`config.mk`:
```
export PLATFORM = asap7
export DESIGN_NAME = serial_adder
export DESIGN_NICKNAME = d
export VERILOG_FILES = /design/src/rtl/serial_adder.sv
export SDC_FILE = /design/constraint.sdc
export NUM_CORES = 1
export LEC_CHECK = 0
export BUFFER_PORTS_ARGS = -buffer_cell BUFx3_ASAP7_75t_R
export CAP_MARGIN = 5
export CORE_MARGIN = 1
export CORE_UTILIZATION = 45
export CORNER = BC
export DETAILED_ROUTE_END_ITERATION = 16
export PLACE_DENSITY = 0.64
export SYNTH_ARGS = -nofsm -noshare
export SYNTH_HDL_FRONTEND = slang
export SYNTH_SLANG_ARGS = --single-unit
```
`constraint.sdc`:
```
# times in ps, capacitances in fF
create_clock -name clk -period 450 [get_ports clk]
set_clock_uncertainty 10 [all_clocks]
set_input_delay 22.5 -clock clk [delete_from_list [all_inputs] [get_ports clk]]
set_output_delay 22.5 -clock clk [all_outputs]
set_load 2 [all_outputs]
```
`src/rtl/serial_adder.sv`:
```
// serial_adder -- digit-serial adder/subtractor.
//
// Adds two WIDTH-bit operands DIGIT bits per clock, LSB digit first, through a
// DIGIT-bit ripple full-adder chain. An operation takes N = WIDTH/DIGIT RUN
// cycles. Results are loaded into the output registers only on the last RUN
// edge, so partial sums never appear on F.
//
// Parameters:
//   WIDTH  operand/result width (>= 2)
//   DIGIT  bits added per clock; WIDTH must be a multiple of DIGIT
//
// Ports:
//   clk        rising-edge clock
//   rst        synchronous active-high reset
//   start      request to begin an operation (accepted in IDLE or DONE)
//   A, B       operands, sampled only at the accepting edge
//   C0         carry-in
//   SUB        0: A+B+C0   1: A+~B+(C0^1)
//   F          registered result (mod 2^WIDTH)
//   C1         registered carry-out of the MSB (in SUB mode 1 = no borrow)
//   V          registered signed overflow (carry into MSB ^ carry out of MSB)
//   busy       high while in RUN
//   done       one-cycle pulse (DONE state) marking new F/C1/V
//   dbg_state  current FSM state encoding (0 IDLE, 1 RUN, 2 DONE)
//
// Handshake: start is a level sampled at each rising edge; it is accepted
// only when busy is low, and the accepted operation's result is announced
// by done exactly N edges later. start seen while busy is dropped.
module serial_adder #(
  parameter int WIDTH = 8,
  parameter int DIGIT = 1
) (
  input  logic             clk,
  input  logic             rst,
  input  logic             start,
  input  logic [WIDTH-1:0] A,
  input  logic [WIDTH-1:0] B,
  input  logic             C0,
  input  logic             SUB,
  output logic [WIDTH-1:0] F,
  output logic             C1,
  output logic             V,
  output logic             busy,
  output logic             done,
  output logic [1:0]       dbg_state
);

  localparam int N     = WIDTH / DIGIT;
  localparam int CNT_W = (N > 1) ? $clog2(N) : 1;
  localparam logic [CNT_W-1:0] CNT_LAST = CNT_W'(N - 1);

  typedef enum logic [1:0] {
    S_IDLE = 2'd0,
    S_RUN  = 2'd1,
    S_DONE = 2'd2
  } state_t;

  state_t           state_q, state_d;
  logic [WIDTH-1:0] a_q, a_d;
  logic [WIDTH-1:0] b_q, b_d;
  logic [WIDTH-1:0] sum_q, sum_d;
  logic             carry_q, carry_d;
  logic [CNT_W-1:0] cnt_q, cnt_d;
  logic [WIDTH-1:0] f_q, f_d;
  logic             c1_q, c1_d;
  logic             v_q, v_d;

  // Ripple chain over the current low digit of the shifting operands.
  // chain[i] is the carry into bit i of the digit; chain[0] is the running carry.
  logic [DIGIT:0]   chain;
  logic [DIGIT-1:0] digit_sum;

  always_comb begin
    chain     = '0;
    digit_sum = '0;
    chain[0]  = carry_q;
    for (int i = 0; i < DIGIT; i++) begin
      digit_sum[i] = a_q[i] ^ b_q[i] ^ chain[i];
      chain[i+1]   = (a_q[i] & b_q[i]) | (chain[i] & (a_q[i] ^ b_q[i]));
    end
  end

  always_comb begin
    state_d = state_q;
    a_d     = a_q;
    b_d     = b_q;
    sum_d   = sum_q;
    carry_d = carry_q;
    cnt_d   = cnt_q;
    f_d     = f_q;
    c1_d    = c1_q;
    v_d     = v_q;

    case (state_q)
      S_RUN: begin
        a_d     = a_q >> DIGIT;
        b_d     = b_q >> DIGIT;
        // New digit enters at the top; after N shifts it has reached bit 0.
        sum_d   = (sum_q >> DIGIT) | (WIDTH'(digit_sum) << (WIDTH - DIGIT));
        carry_d = chain[DIGIT];
        cnt_d   = cnt_q + CNT_W'(1);
        if (cnt_q == CNT_LAST) begin
          state_d = S_DONE;
          cnt_d   = '0;
          f_d     = sum_d;
          c1_d    = chain[DIGIT];
          // On the last digit chain[DIGIT-1] is the carry into the MSB.
          v_d     = chain[DIGIT] ^ chain[DIGIT-1];
        end
      end
      default: begin  // S_IDLE, S_DONE
        if (start) begin
          state_d = S_RUN;
          a_d     = A;
          b_d     = SUB ? ~B : B;
          carry_d = C0 ^ SUB;
          cnt_d   = '0;
          sum_d   = '0;
        end else begin
          state_d = S_IDLE;
        end
      end
    endcase
  end

  always_ff @(posedge clk) begin
    if (rst) begin
      state_q <= S_IDLE;
      a_q     <= '0;
      b_q     <= '0;
      sum_q   <= '0;
      carry_q <= 1'b0;
      cnt_q   <= '0;
      f_q     <= '0;
      c1_q    <= 1'b0;
      v_q     <= 1'b0;
    end else begin
      state_q <= state_d;
      a_q     <= a_d;
      b_q     <= b_d;
      sum_q   <= sum_d;
      carry_q <= carry_d;
      cnt_q   <= cnt_d;
      f_q     <= f_d;
      c1_q    <= c1_d;
      v_q     <= v_d;
    end
  end

  assign F         = f_q;
  assign C1        = c1_q;
  assign V         = v_q;
  assign busy      = (state_q == S_RUN);
  assign done      = (state_q == S_DONE);
  assign dbg_state = state_q;

endmodule

```
==> summary.txt, run 1 <==
Synth
  – Count of cell types in the netlist: 27
  – Avg Cell Area, Syn: about 0.13 um^2
  – Sequential area share after synthesis: 0.376
  – Cell Area, Synth: 30.3 um^2
  – Syn nets: 249
  – Synth warnings: 1
  – Mapped Cells: around 230
  – Yosys reg bits: 39

Min path
  – Worst Hold Depth: 4
  – Hold Path Origin: A[7]
  – Worst hold path class: in -> reg
  – Hold path endpoint: a_q[7]$_SDFFE_PP0P_

Layout
  – Highest-count cells in the layout ignoring fill and taps: INVx1, DFFHQNx1, BUFx3, OA211x2, AND3x1
  – Most common cell after layout, fill and taps aside: INVx1
  – NumNets Final: approximately 270
  – Area growth syn-to-layout: 11.4%
  – Fill count: around 330
  – Antenna diodes: 0
  – Share of cells above drive strength 1: 0.449

Critical path
  – Worst R2R Setup Slack: between 150 and 200 ps
  – Critical R2R Capture: F[0]$_SDFFE_PP0P_
  – Critical path origin: dbg_state[0]$_SDFFE_PP0P_
  – CP arrival: 274 ps
  – Worst r2r src: dbg_state[0]$_SDFFE_PP0P_
  – Cell Chain, Critical Path: INVx1 > NAND2x1 > INVx1 > BUFx3
  – Crit Path Category: reg -> out
  – FF-to-FF path depth: 4
  – Crit-path max cell delay: between 90 and 100 ps
  – Slowest library cell on the worst path: DFFHQNx1
  – Crit path capture type: primary output
  – Critical Path RT: roughly 420 ps
  – Crit start category: flip-flop
  – Most frequent cell on the critical path: INVx1
  – Worst Path Max Fanout: 29

Placement
  – Placement Setup Slack: 192 ps
  – Hpwl dp: around 320 um
  – GPL Wtd Cong: 0.507
  – Port-buffer cells: 34

Pwr
  – PwrDens: approximately 7300 mW/mm^2
  – Maximum vdd drop: about 1400 uV
  – LEAKAGE: slightly above 0.02 uW

Global routing
  – Vias in the first global route: roughly 1900
  – Global Route Usage Sum: 0.0622
  – Largest net degree at the start of global routing: 30
  – Gr ovfl total: 0
  – First-pass GRT wire length: 828 um

Timing
  – RSZ-0062 raised after global routing: false
  – Setup violations, final: 0
  – Setup TNS: 0 ps
  – Max-slew headroom: 0.539
  – FMAX: 3270 MHz
  – Final hold violation count: 0
  – Slew @ Worst Pin: 147 ps
  – Max Slew Vio Count: 0
  – PnR worst setup slack: between 100 and 150 ps
  – Min cycle time layout: between 300 and 400 ps
  – Period utilization: 0.680

Floorplan
  – Total die area: between 100 and 150 um^2
  – Core area: about 66 um^2
  – Die X-Extent: roughly 10 um
  – Starting Density: 0.459
  – Chip height: 10.2 um
  – Row cnt: 30
  – I/O pins: 35

Clock network
  – Clock Latency Late Sink: 39 ps
  – Bufs on Longest Clock Path: 2
  – Cts repair resizes: 0
  – Hold-fix buffers, CTS: 0
  – Clk sinks: 39
  – Root Driver: BUFx2
  – Clock slew at reported path FFs: 28 ps
  – CTS tree: done
  – Post-CTS setup buffers: 0
  – H-tree levels: 2
  – CTS Buf Count: 5

Route
  – DRC: 0
  – Drt first pass iters: 5
  – Initial drt markers: 57
  – DR vias/cell: roughly 6.5
  – Total number of vias: around 2000
  – Antenna Nets Post-Route: 0
  – WL final: 487 um
  – Average wire per standard cell: about 1.6 um

Outcome
  – Status: finished, final reports clean

Flow run
  – Max_cap viols: 0
## report_power, final
part / internal (uW) / switching (uW) / total, uW
Combinational: 23.4 / 18.1 / 41.5
Sequential: 136 / 4.82 / 141
Clock: 20.4 / 44.7 / 65.1
Total: 180 / 67.6 / 248
## metal layers
| layer | vias up | routed length (um) | GRT usage |
|---|---|---|---|
| M7 | - | 0 | 0 |
| M1 | 815 | - | - |
| M5 | 0 | 22 | 0.0221 |
| M4 | 27 | 48 | 0.0252 |
| M3 | 127 | 217 | 0.113 |
| M6 | 0 | 0 | 0 |
| M2 | 1017 | 198 | 0.146 |
## logic make-up (layout without fill, tap and decap cells)
family,after synthesis,in the layout,synth area share
flip-flops,39,39,0.376
XOR/XNOR,10,10,0.0530
adder cells (fa/ha/maj),1,1,0.00674
AND/OR/NAND/NOR,35,35,0.107
AO/OA/AOI/OAI,73,73,0.325
buffers and inverters,69,89,0.132
## area by class of cell
| type | instances | area (um^2) | share of cell area |
|---|---|---|---|
| Tap cell | 60 | 1.75 | 0.0519 |
| Multi-Input combinational cell | 119 | 14.9 | 0.442 |
| Sequential cell | 39 | 11.4 | 0.337 |
| Timing Repair Buffer | 36 | 3.15 | 0.0934 |
| Inverter | 45 | 1.97 | 0.0584 |
| Clock inverter | 2 | 0.146 | 0.00432 |
| Clock buffer | 6 | 0.437 | 0.0130 |
## Yosys cell counts, drive strengths merged
cell    count  area share
INV        45       0.065
DFFHQN     39        0.38
OA211      33        0.13
BUF        24       0.067
AND3       18       0.052
OAI22      10       0.048
OA21        9       0.030
OA31        9       0.065
XOR2        9       0.048
NOR2        8       0.023
AO221       7       0.034
AND4        3       0.011
AND2        2      0.0058
AO21        2      0.0058
AO31        1      0.0077
AOI21       1      0.0039
FA          1      0.0067
NAND2       1      0.0029
NOR3        1      0.0053
OAI21       1      0.0039
OR3         1      0.0029
OR4         1      0.0039
XNOR2       1      0.0053
## state kept, by name (all words and copies together) (netlist names)
signal	count
b_q	8
F	8
cnt_q	3
a_q	8
dbg_state	2
C1	1
carry_q	1
V	1
sum_q	7
## how the worst max path moves through the flow
| stage | to | slack [ps] | cells after the start |
|---|---|---|---|
| floorplan | sum_q[7]$_SDFFE_PP0P_ | 284 | 5 |
| global placement | F[1]$_SDFFE_PP0P_ | 194 | 4 |
| detailed placement | V$_SDFFE_PP0P_ | 192 | 4 |
| CTS | busy | 147 | 4 |
| global route | busy | 130 | 4 |
| finish | busy | 144 | 4 |
## metrics by stage
| stage | instance area, um^2 | hold slack, ps | util | total power (uW) | cells |
|---|---|---|---|---|---|
| floorplan | 30.3 | 22.7 | - | 182 | 227 |
| global placement | 33.1 | 24.8 | 0.502 | 188 | 299 |
| detailed placement | 33.1 | 25.3 | 0.502 | 188 | 299 |
| CTS | 33.7 | 3.33 | 0.511 | 249 | 307 |
| global route | 33.7 | 2.34 | 0.511 | 255 | 307 |
| finish | 33.7 | 4.18 | 0.511 | 248 | 307 |
## worst max-delay path: cells and delay by family (launching register included)
family,cells,cell delay (ps)
flip-flops,1,93
buffers and inverters,3,83
AND/OR/NAND/NOR,1,52
Power figures use the tool's default switching activity.
==> run 2: changes to the inputs <==
clock period = 290 ps   (was 450 ps; I/O delays follow)
==> summary.txt, run 2 (synthesized netlist as in run 1, its figures left out) <==
Outcome
  – Status: finished, final reports clean (unchanged)

Placement
  – Hpwl dp: 335 um (was 320 um)
  – Port-buffer cells: 34 (unchanged)
  – GPL Wtd Cong: 0.518 (was 0.507)
  – Placement Setup Slack: 97.5 ps (was 192 ps)

Route
  – Average wire per standard cell: 1.62 um (was 1.59 um)
  – DRC: 0 (unchanged)
  – WL final: 516 um (was 487 um)
  – Initial drt markers: 53 (was 57)
  – Total number of vias: 2014 (was 1986)
  – DR vias/cell: 6.33 (was 6.47)
  – Drt first pass iters: 4 (was 5)
  – Antenna Nets Post-Route: 0 (unchanged)

Timing
  – RSZ-0062 raised after global routing: false (unchanged)
  – FMAX: roughly 4300 MHz
  – Period utilization: 0.811
  – Setup TNS: 0 ps (unchanged)
  – Min cycle time layout: around 240 ps
  – Max-slew headroom: 0.609 (was 0.539)
  – Setup violations, final: 0 (unchanged)
  – PnR worst setup slack: 54.8 ps (was 144 ps)
  – Slew @ Worst Pin: 125 ps (was 147 ps)
  – Final hold violation count: 0 (unchanged)
  – Max Slew Vio Count: 0 (unchanged)

Min path
  – Hold Path Origin: B[7] (was A[7])
  – Worst hold path class: in -> reg (unchanged)

Pwr
  – Flop pwr share: 0.531 (was 0.570)
  – Pint: 306 uW (was 180 uW)
  – Maximum vdd drop: 3100 uV (was 1420 uV)
  – LEAKAGE: 0.0213 uW (was 0.0205 uW)
  – Net Sw Frac: 0.252 (was 0.273)
  – PwrDens: 11800 mW/mm^2 (was 7350 mW/mm^2)
  – Clk pwr share: 0.297 (was 0.263)
  – Combinational share of power: 0.172 (was 0.167)
  – Net Sw Power: 103 uW (was 67.6 uW)

Critical path
  – Worst Path Max Fanout: 20 (was 29)
  – CP arrival: 211 ps (was 274 ps)
  – Critical path origin: dbg_state[0]$_SDFFE_PP0P_ (unchanged)
  – Crit start category: flip-flop (unchanged)
  – Critical Path RT: 266 ps (was 418 ps)
  – Crit Path Category: reg -> out (unchanged)
  – Crit path capture type: primary output (unchanged)
  – Worst r2r src: dbg_state[0]$_SDFFE_PP0P_ (unchanged)

Global routing
  – Vias in the first global route: 1964 (was 1861)
  – First-pass GRT wire length: 863 um (was 828 um)
  – Global Route Usage Sum: 0.0654 (was 0.0622)
  – Largest net degree at the start of global routing: 29 (was 30)
  – Gr ovfl total: 0 (unchanged)

Floorplan
  – Total die area: 104 um^2 (unchanged)
  – Chip height: 10.2 um (unchanged)
  – Starting Density: 0.459 (unchanged)
  – Core area: 66.0 um^2 (unchanged)
  – Row cnt: 30 (unchanged)
  – Die X-Extent: 10.2 um (unchanged)
  – I/O pins: 35 (unchanged)

Layout
  – Fill count: 369 (was 328)
  – Area growth syn-to-layout: 14.6% (was 11.4%)
  – Most common cell after layout, fill and taps aside: INVx1 (unchanged)
  – Highest-count cells in the layout ignoring fill and taps: INVx1, DFFHQNx1, BUFx3, OA211x2, AND3x1 (unchanged)
  – Share of cells above drive strength 1: 0.473 (was 0.449)
  – Antenna diodes: 0 (unchanged)
  – NumNets Final: 279 (was 268)

Clock network
  – Clock Latency Late Sink: 39 ps (about the same)
  – Post-CTS setup buffers: 0 (unchanged)
  – Bufs on Longest Clock Path: 2 (unchanged)
  – CTS tree: done (unchanged)
  – Cts repair resizes: 0 (unchanged)
  – Root Driver: BUFx2 (unchanged)
  – Clock slew at reported path FFs: 26 ps (was 28 ps)
  – H-tree levels: 2 (unchanged)
  – CTS Buf Count: 5 (unchanged)
  – Clk sinks: 39 (unchanged)

Flow run
  – Max_cap viols: 0 (unchanged)
## run 2: cell count changes in the layout (fill, tap and decap cells not counted), sizes merged
cell / delta
INV: -2
BUF: +13
## run 2: final cells by class
cell class / count / area [um^2] / area share
clock buffer: 8 / 0.744 / 0.0214
tap: 60 / 1.75 / 0.0504
multi-input combinational: 119 / 14.9 / 0.429
timing repair buffer: 47 / 3.98 / 0.115
inverter: 45 / 1.97 / 0.0567
sequential: 39 / 11.4 / 0.328
## run 2: final timing paths
check | cells after the start | to | slack [ps]
worst max-delay path | 4 | busy | 55
worst min-delay path | 4 | b_q[7]$_SDFFE_PP0P_ | 4
worst max register to register | 3 | a_q[6]$_SDFFE_PP0P_ | 99
worst min register to register | 1 | V$_SDFFE_PP0P_ | 26
## run 2: metal layers
| metal | up-vias | track usage | wire length, um |
|---|---|---|---|
| M6 | 0 | 0 | 0 |
| M5 | 0 | 0.0263 | 23 |
| M1 | 837 | - | - |
| M2 | 1075 | 0.147 | 215 |
| M7 | - | 0 | 0 |
| M3 | 76 | 0.124 | 245 |
| M4 | 26 | 0.0228 | 31 |
## run 2: critical path, cell delays in order (launching register included)
cell,delay [ps]
DFFHQNx1,42
INVx1,43
NAND2x1,55
INVx1,12
BUFx3,16
## run 2: what timing repair did
action | 4_1_cts | 5_1_grt
hold buffers | 9 | 0
setup endpoints to repair | 0 | 0
hold endpoints to repair | 17 | 0
## run 2: power groups by stage
stage | clock network [uW] | logic [uW] | registers (uW)
2_1_floorplan | 0 | 58.3 | 224
3_3_place_gp | 0 | 67.4 | 225
3_5_place_dp | 0 | 67.8 | 225
4_1_cts | 123 | 70.5 | 217
5_1_grt | 128 | 73.5 | 217
6_report | 121 | 70.3 | 217
## run 2: metrics by stage
stage          utilization  std cells  power [uW]  hold WS [ps]  area, um^2
6_report             0.526        318         409          3.73        34.7
3_5_place_dp         0.504        301         292          25.2        33.3
5_1_grt              0.526        318         418          2.40        34.7
2_1_floorplan            -        227         282          14.7        30.3
3_3_place_gp         0.504        301         292          25.3        33.3
4_1_cts              0.526        318         410          3.43        34.7
==> run 3: changes to the inputs <==
clock period = 224 ps   (was 290 ps; I/O delays follow)
==> summary.txt, run 3 (synthesized netlist as in run 1, its figures left out) <==
Global routing
  – Gr ovfl total: 0 (unchanged)
  – Largest net degree at the start of global routing: 29 (unchanged)
  – Vias in the first global route: 1999 (was 1964)
  – Global Route Usage Sum: 0.0670 (was 0.0654)
  – First-pass GRT wire length: 879 um (was 863 um)

Outcome
  – Status: finished, final reports clean (unchanged)

Pwr
  – Power Total: 577 uW (was 409 uW)
  – Pint: 437 uW (was 306 uW)
  – Combinational share of power: 0.162 (was 0.172)
  – LEAKAGE: 0.0219 uW (was 0.0213 uW)
  – Clk pwr share: 0.352 (was 0.297)
  – Net Sw Frac: 0.243 (was 0.252)
  – PwrDens: 16300 mW/mm^2 (was 11800 mW/mm^2)
  – Flop pwr share: 0.486 (was 0.531)
  – Net Sw Power: 140 uW (was 103 uW)
  – Maximum vdd drop: 3930 uV (was 3100 uV)

Clock network
  – H-tree levels: 2 (unchanged)
  – Bufs on Longest Clock Path: 2 (unchanged)
  – Clk sinks: 39 (unchanged)
  – Clock slew at reported path FFs: 27 ps (was 26 ps)
  – Post-CTS setup buffers: 0 (unchanged)
  – Clock Latency Late Sink: 39 ps (about the same)
  – CTS tree: done (unchanged)
  – CTS Buf Count: 5 (unchanged)
  – Root Driver: BUFx2 (unchanged)

Floorplan
  – Total die area: 104 um^2 (unchanged)
  – Chip height: 10.2 um (unchanged)
  – Starting Density: 0.459 (unchanged)
  – Die X-Extent: 10.2 um (unchanged)
  – Core area: 66.0 um^2 (unchanged)
  – Row cnt: 30 (unchanged)
  – I/O pins: 35 (unchanged)

Placement
  – Dpl cells: 304 (was 301)
  – Port-buffer cells: 34 (unchanged)
  – Placed inst area: 33.6 um^2 (was 33.3 um^2)
  – Hpwl dp: 346 um (was 335 um)
  – GPL Wtd Cong: 0.508 (was 0.518)

Timing
  – Min cycle time layout: a little over 200 ps
  – Max-slew headroom: 0.609 (about the same)
  – Slew @ Worst Pin: 125 ps (about the same)
  – Final hold slack: 6.02 ps (was 3.73 ps)
  – Setup TNS: 0 ps (unchanged)
  – Period utilization: 0.908
  – Max Slew Vio Count: 0 (unchanged)
  – RSZ-0062 raised after global routing: false (unchanged)
  – Final hold violation count: 0 (unchanged)
  – Setup violations, final: 0 (unchanged)
  – FMAX: about 5000 MHz

Critical path
  – Crit Path Category: reg -> out (unchanged)
  – Critical path origin: dbg_state[0]$_SDFFE_PP0P_ (unchanged)
  – Crit start category: flip-flop (unchanged)
  – Crit path capture type: primary output (unchanged)
  – Worst r2r src: cnt_q[0]$_SDFFE_PP0P_ (was dbg_state[0]$_SDFFE_PP0P_)
  – Slowest library cell on the worst path: DFFHQNx1 (was NAND2x1)
  – CP arrival: 182 ps (was 211 ps)
  – Cell Chain, Critical Path: INVx1 > BUFx3 > NAND2x1 > INVx1 > BUFx3 (was INVx1 > NAND2x1 > INVx1 > BUFx3)
  – Crit-path max cell delay: 46 ps (was 55 ps)
  – Worst Path Max Fanout: 14 (was 20)
  – Critical Path RT: 203 ps (was 266 ps)

Route
  – Initial drt markers: 51 (was 53)
  – WL final: 527 um (was 516 um)
  – DRC: 0 (unchanged)
  – Total number of vias: 2085 (was 2014)
  – Average wire per standard cell: 1.64 um (was 1.62 um)
  – DR vias/cell: 6.48 (was 6.33)
  – Drt first pass iters: 3 (was 4)
  – Antenna Nets Post-Route: 0 (unchanged)

Min path
  – Hold Path Origin: A[7] (was B[7])
  – Worst hold path class: in -> reg (unchanged)

Layout
  – Share of cells above drive strength 1: 0.481 (was 0.473)
  – NumNets Final: 283 (was 279)
  – Fin cells: 322 (was 318)
  – Antenna diodes: 0 (unchanged)
  – Highest-count cells in the layout ignoring fill and taps: INVx1, BUFx3, DFFHQNx1, OA211x2, AND3x1 (was INVx1, DFFHQNx1, BUFx3, OA211x2, AND3x1)
  – Post-Layout Inst Area: 35.4 um^2 (was 34.7 um^2)
  – Most common cell after layout, fill and taps aside: INVx1 (unchanged)
  – Area growth syn-to-layout: 16.9% (was 14.6%)

Flow run
  – Max_cap viols: 0 (unchanged)
[run 3: cell count changes in the layout (fill, tap and decap cells not counted)]
cell	delta
BUFx12	-1
BUFx24	+1
BUFx3	+2
BUFx4f	+2
BUFx6f	+1
BUFx2	-1
[run 3: per-stage QoR]
stage               setup slack (ps)   util
floorplan                       58.0      -
global placement                49.4  0.509
detailed placement              49.4  0.509
CTS                             18.6  0.536
global route                    11.2  0.536
finish                          20.5  0.536
[run 3: routing by layer]
metal  routed length (um)  track usage
M5                     21       0.0234
M3                    248        0.132
M6                      0            0
M2                    214        0.146
M7                      0            0
M4                     42       0.0264
[run 3: power groups by stage]
stage               clock network [uW]  registers (uW)  logic, uW
finish                             203             281       93.4
global route                       212             281       97.5
CTS                                205             281       93.7
detailed placement                   0             291       89.6
global placement                     0             291       89.5
floorplan                            0             290       75.4
[run 3: critical path: cells and delay by family (launching register included)]
| kind | cells | cell delay (ps) |
|---|---|---|
| simple gates | 1 | 35 |
| buf+inv | 4 | 60 |
| flops | 1 | 46 |
[run 3: worst paths after layout]
check | slack (ps) | to | depth (start not counted)
setup / recovery | 21 | busy | 5
hold / removal | 6 | a_q[7]$_SDFFE_PP0P_ | 5
setup reg to reg | 43 | V$_SDFFE_PP0P_ | 3
hold reg to reg | 26 | F[2]$_SDFFE_PP0P_ | 1
[run 3: what timing repair did]
item,CTS,global route
hold buffers,10,0
hold endpoints to repair,20,0
resized for setup,0,0
[run 3: area by class of cell]
| type | instances | area (um^2) |
|---|---|---|
| Clock buffer | 8 | 1.04 |
| Fill cell | 360 | 30.6 |
| Inverter | 45 | 1.97 |
| Multi-Input combinational cell | 119 | 14.9 |
| Sequential cell | 39 | 11.4 |
| Tap cell | 60 | 1.75 |
| Timing Repair Buffer | 51 | 4.37 |
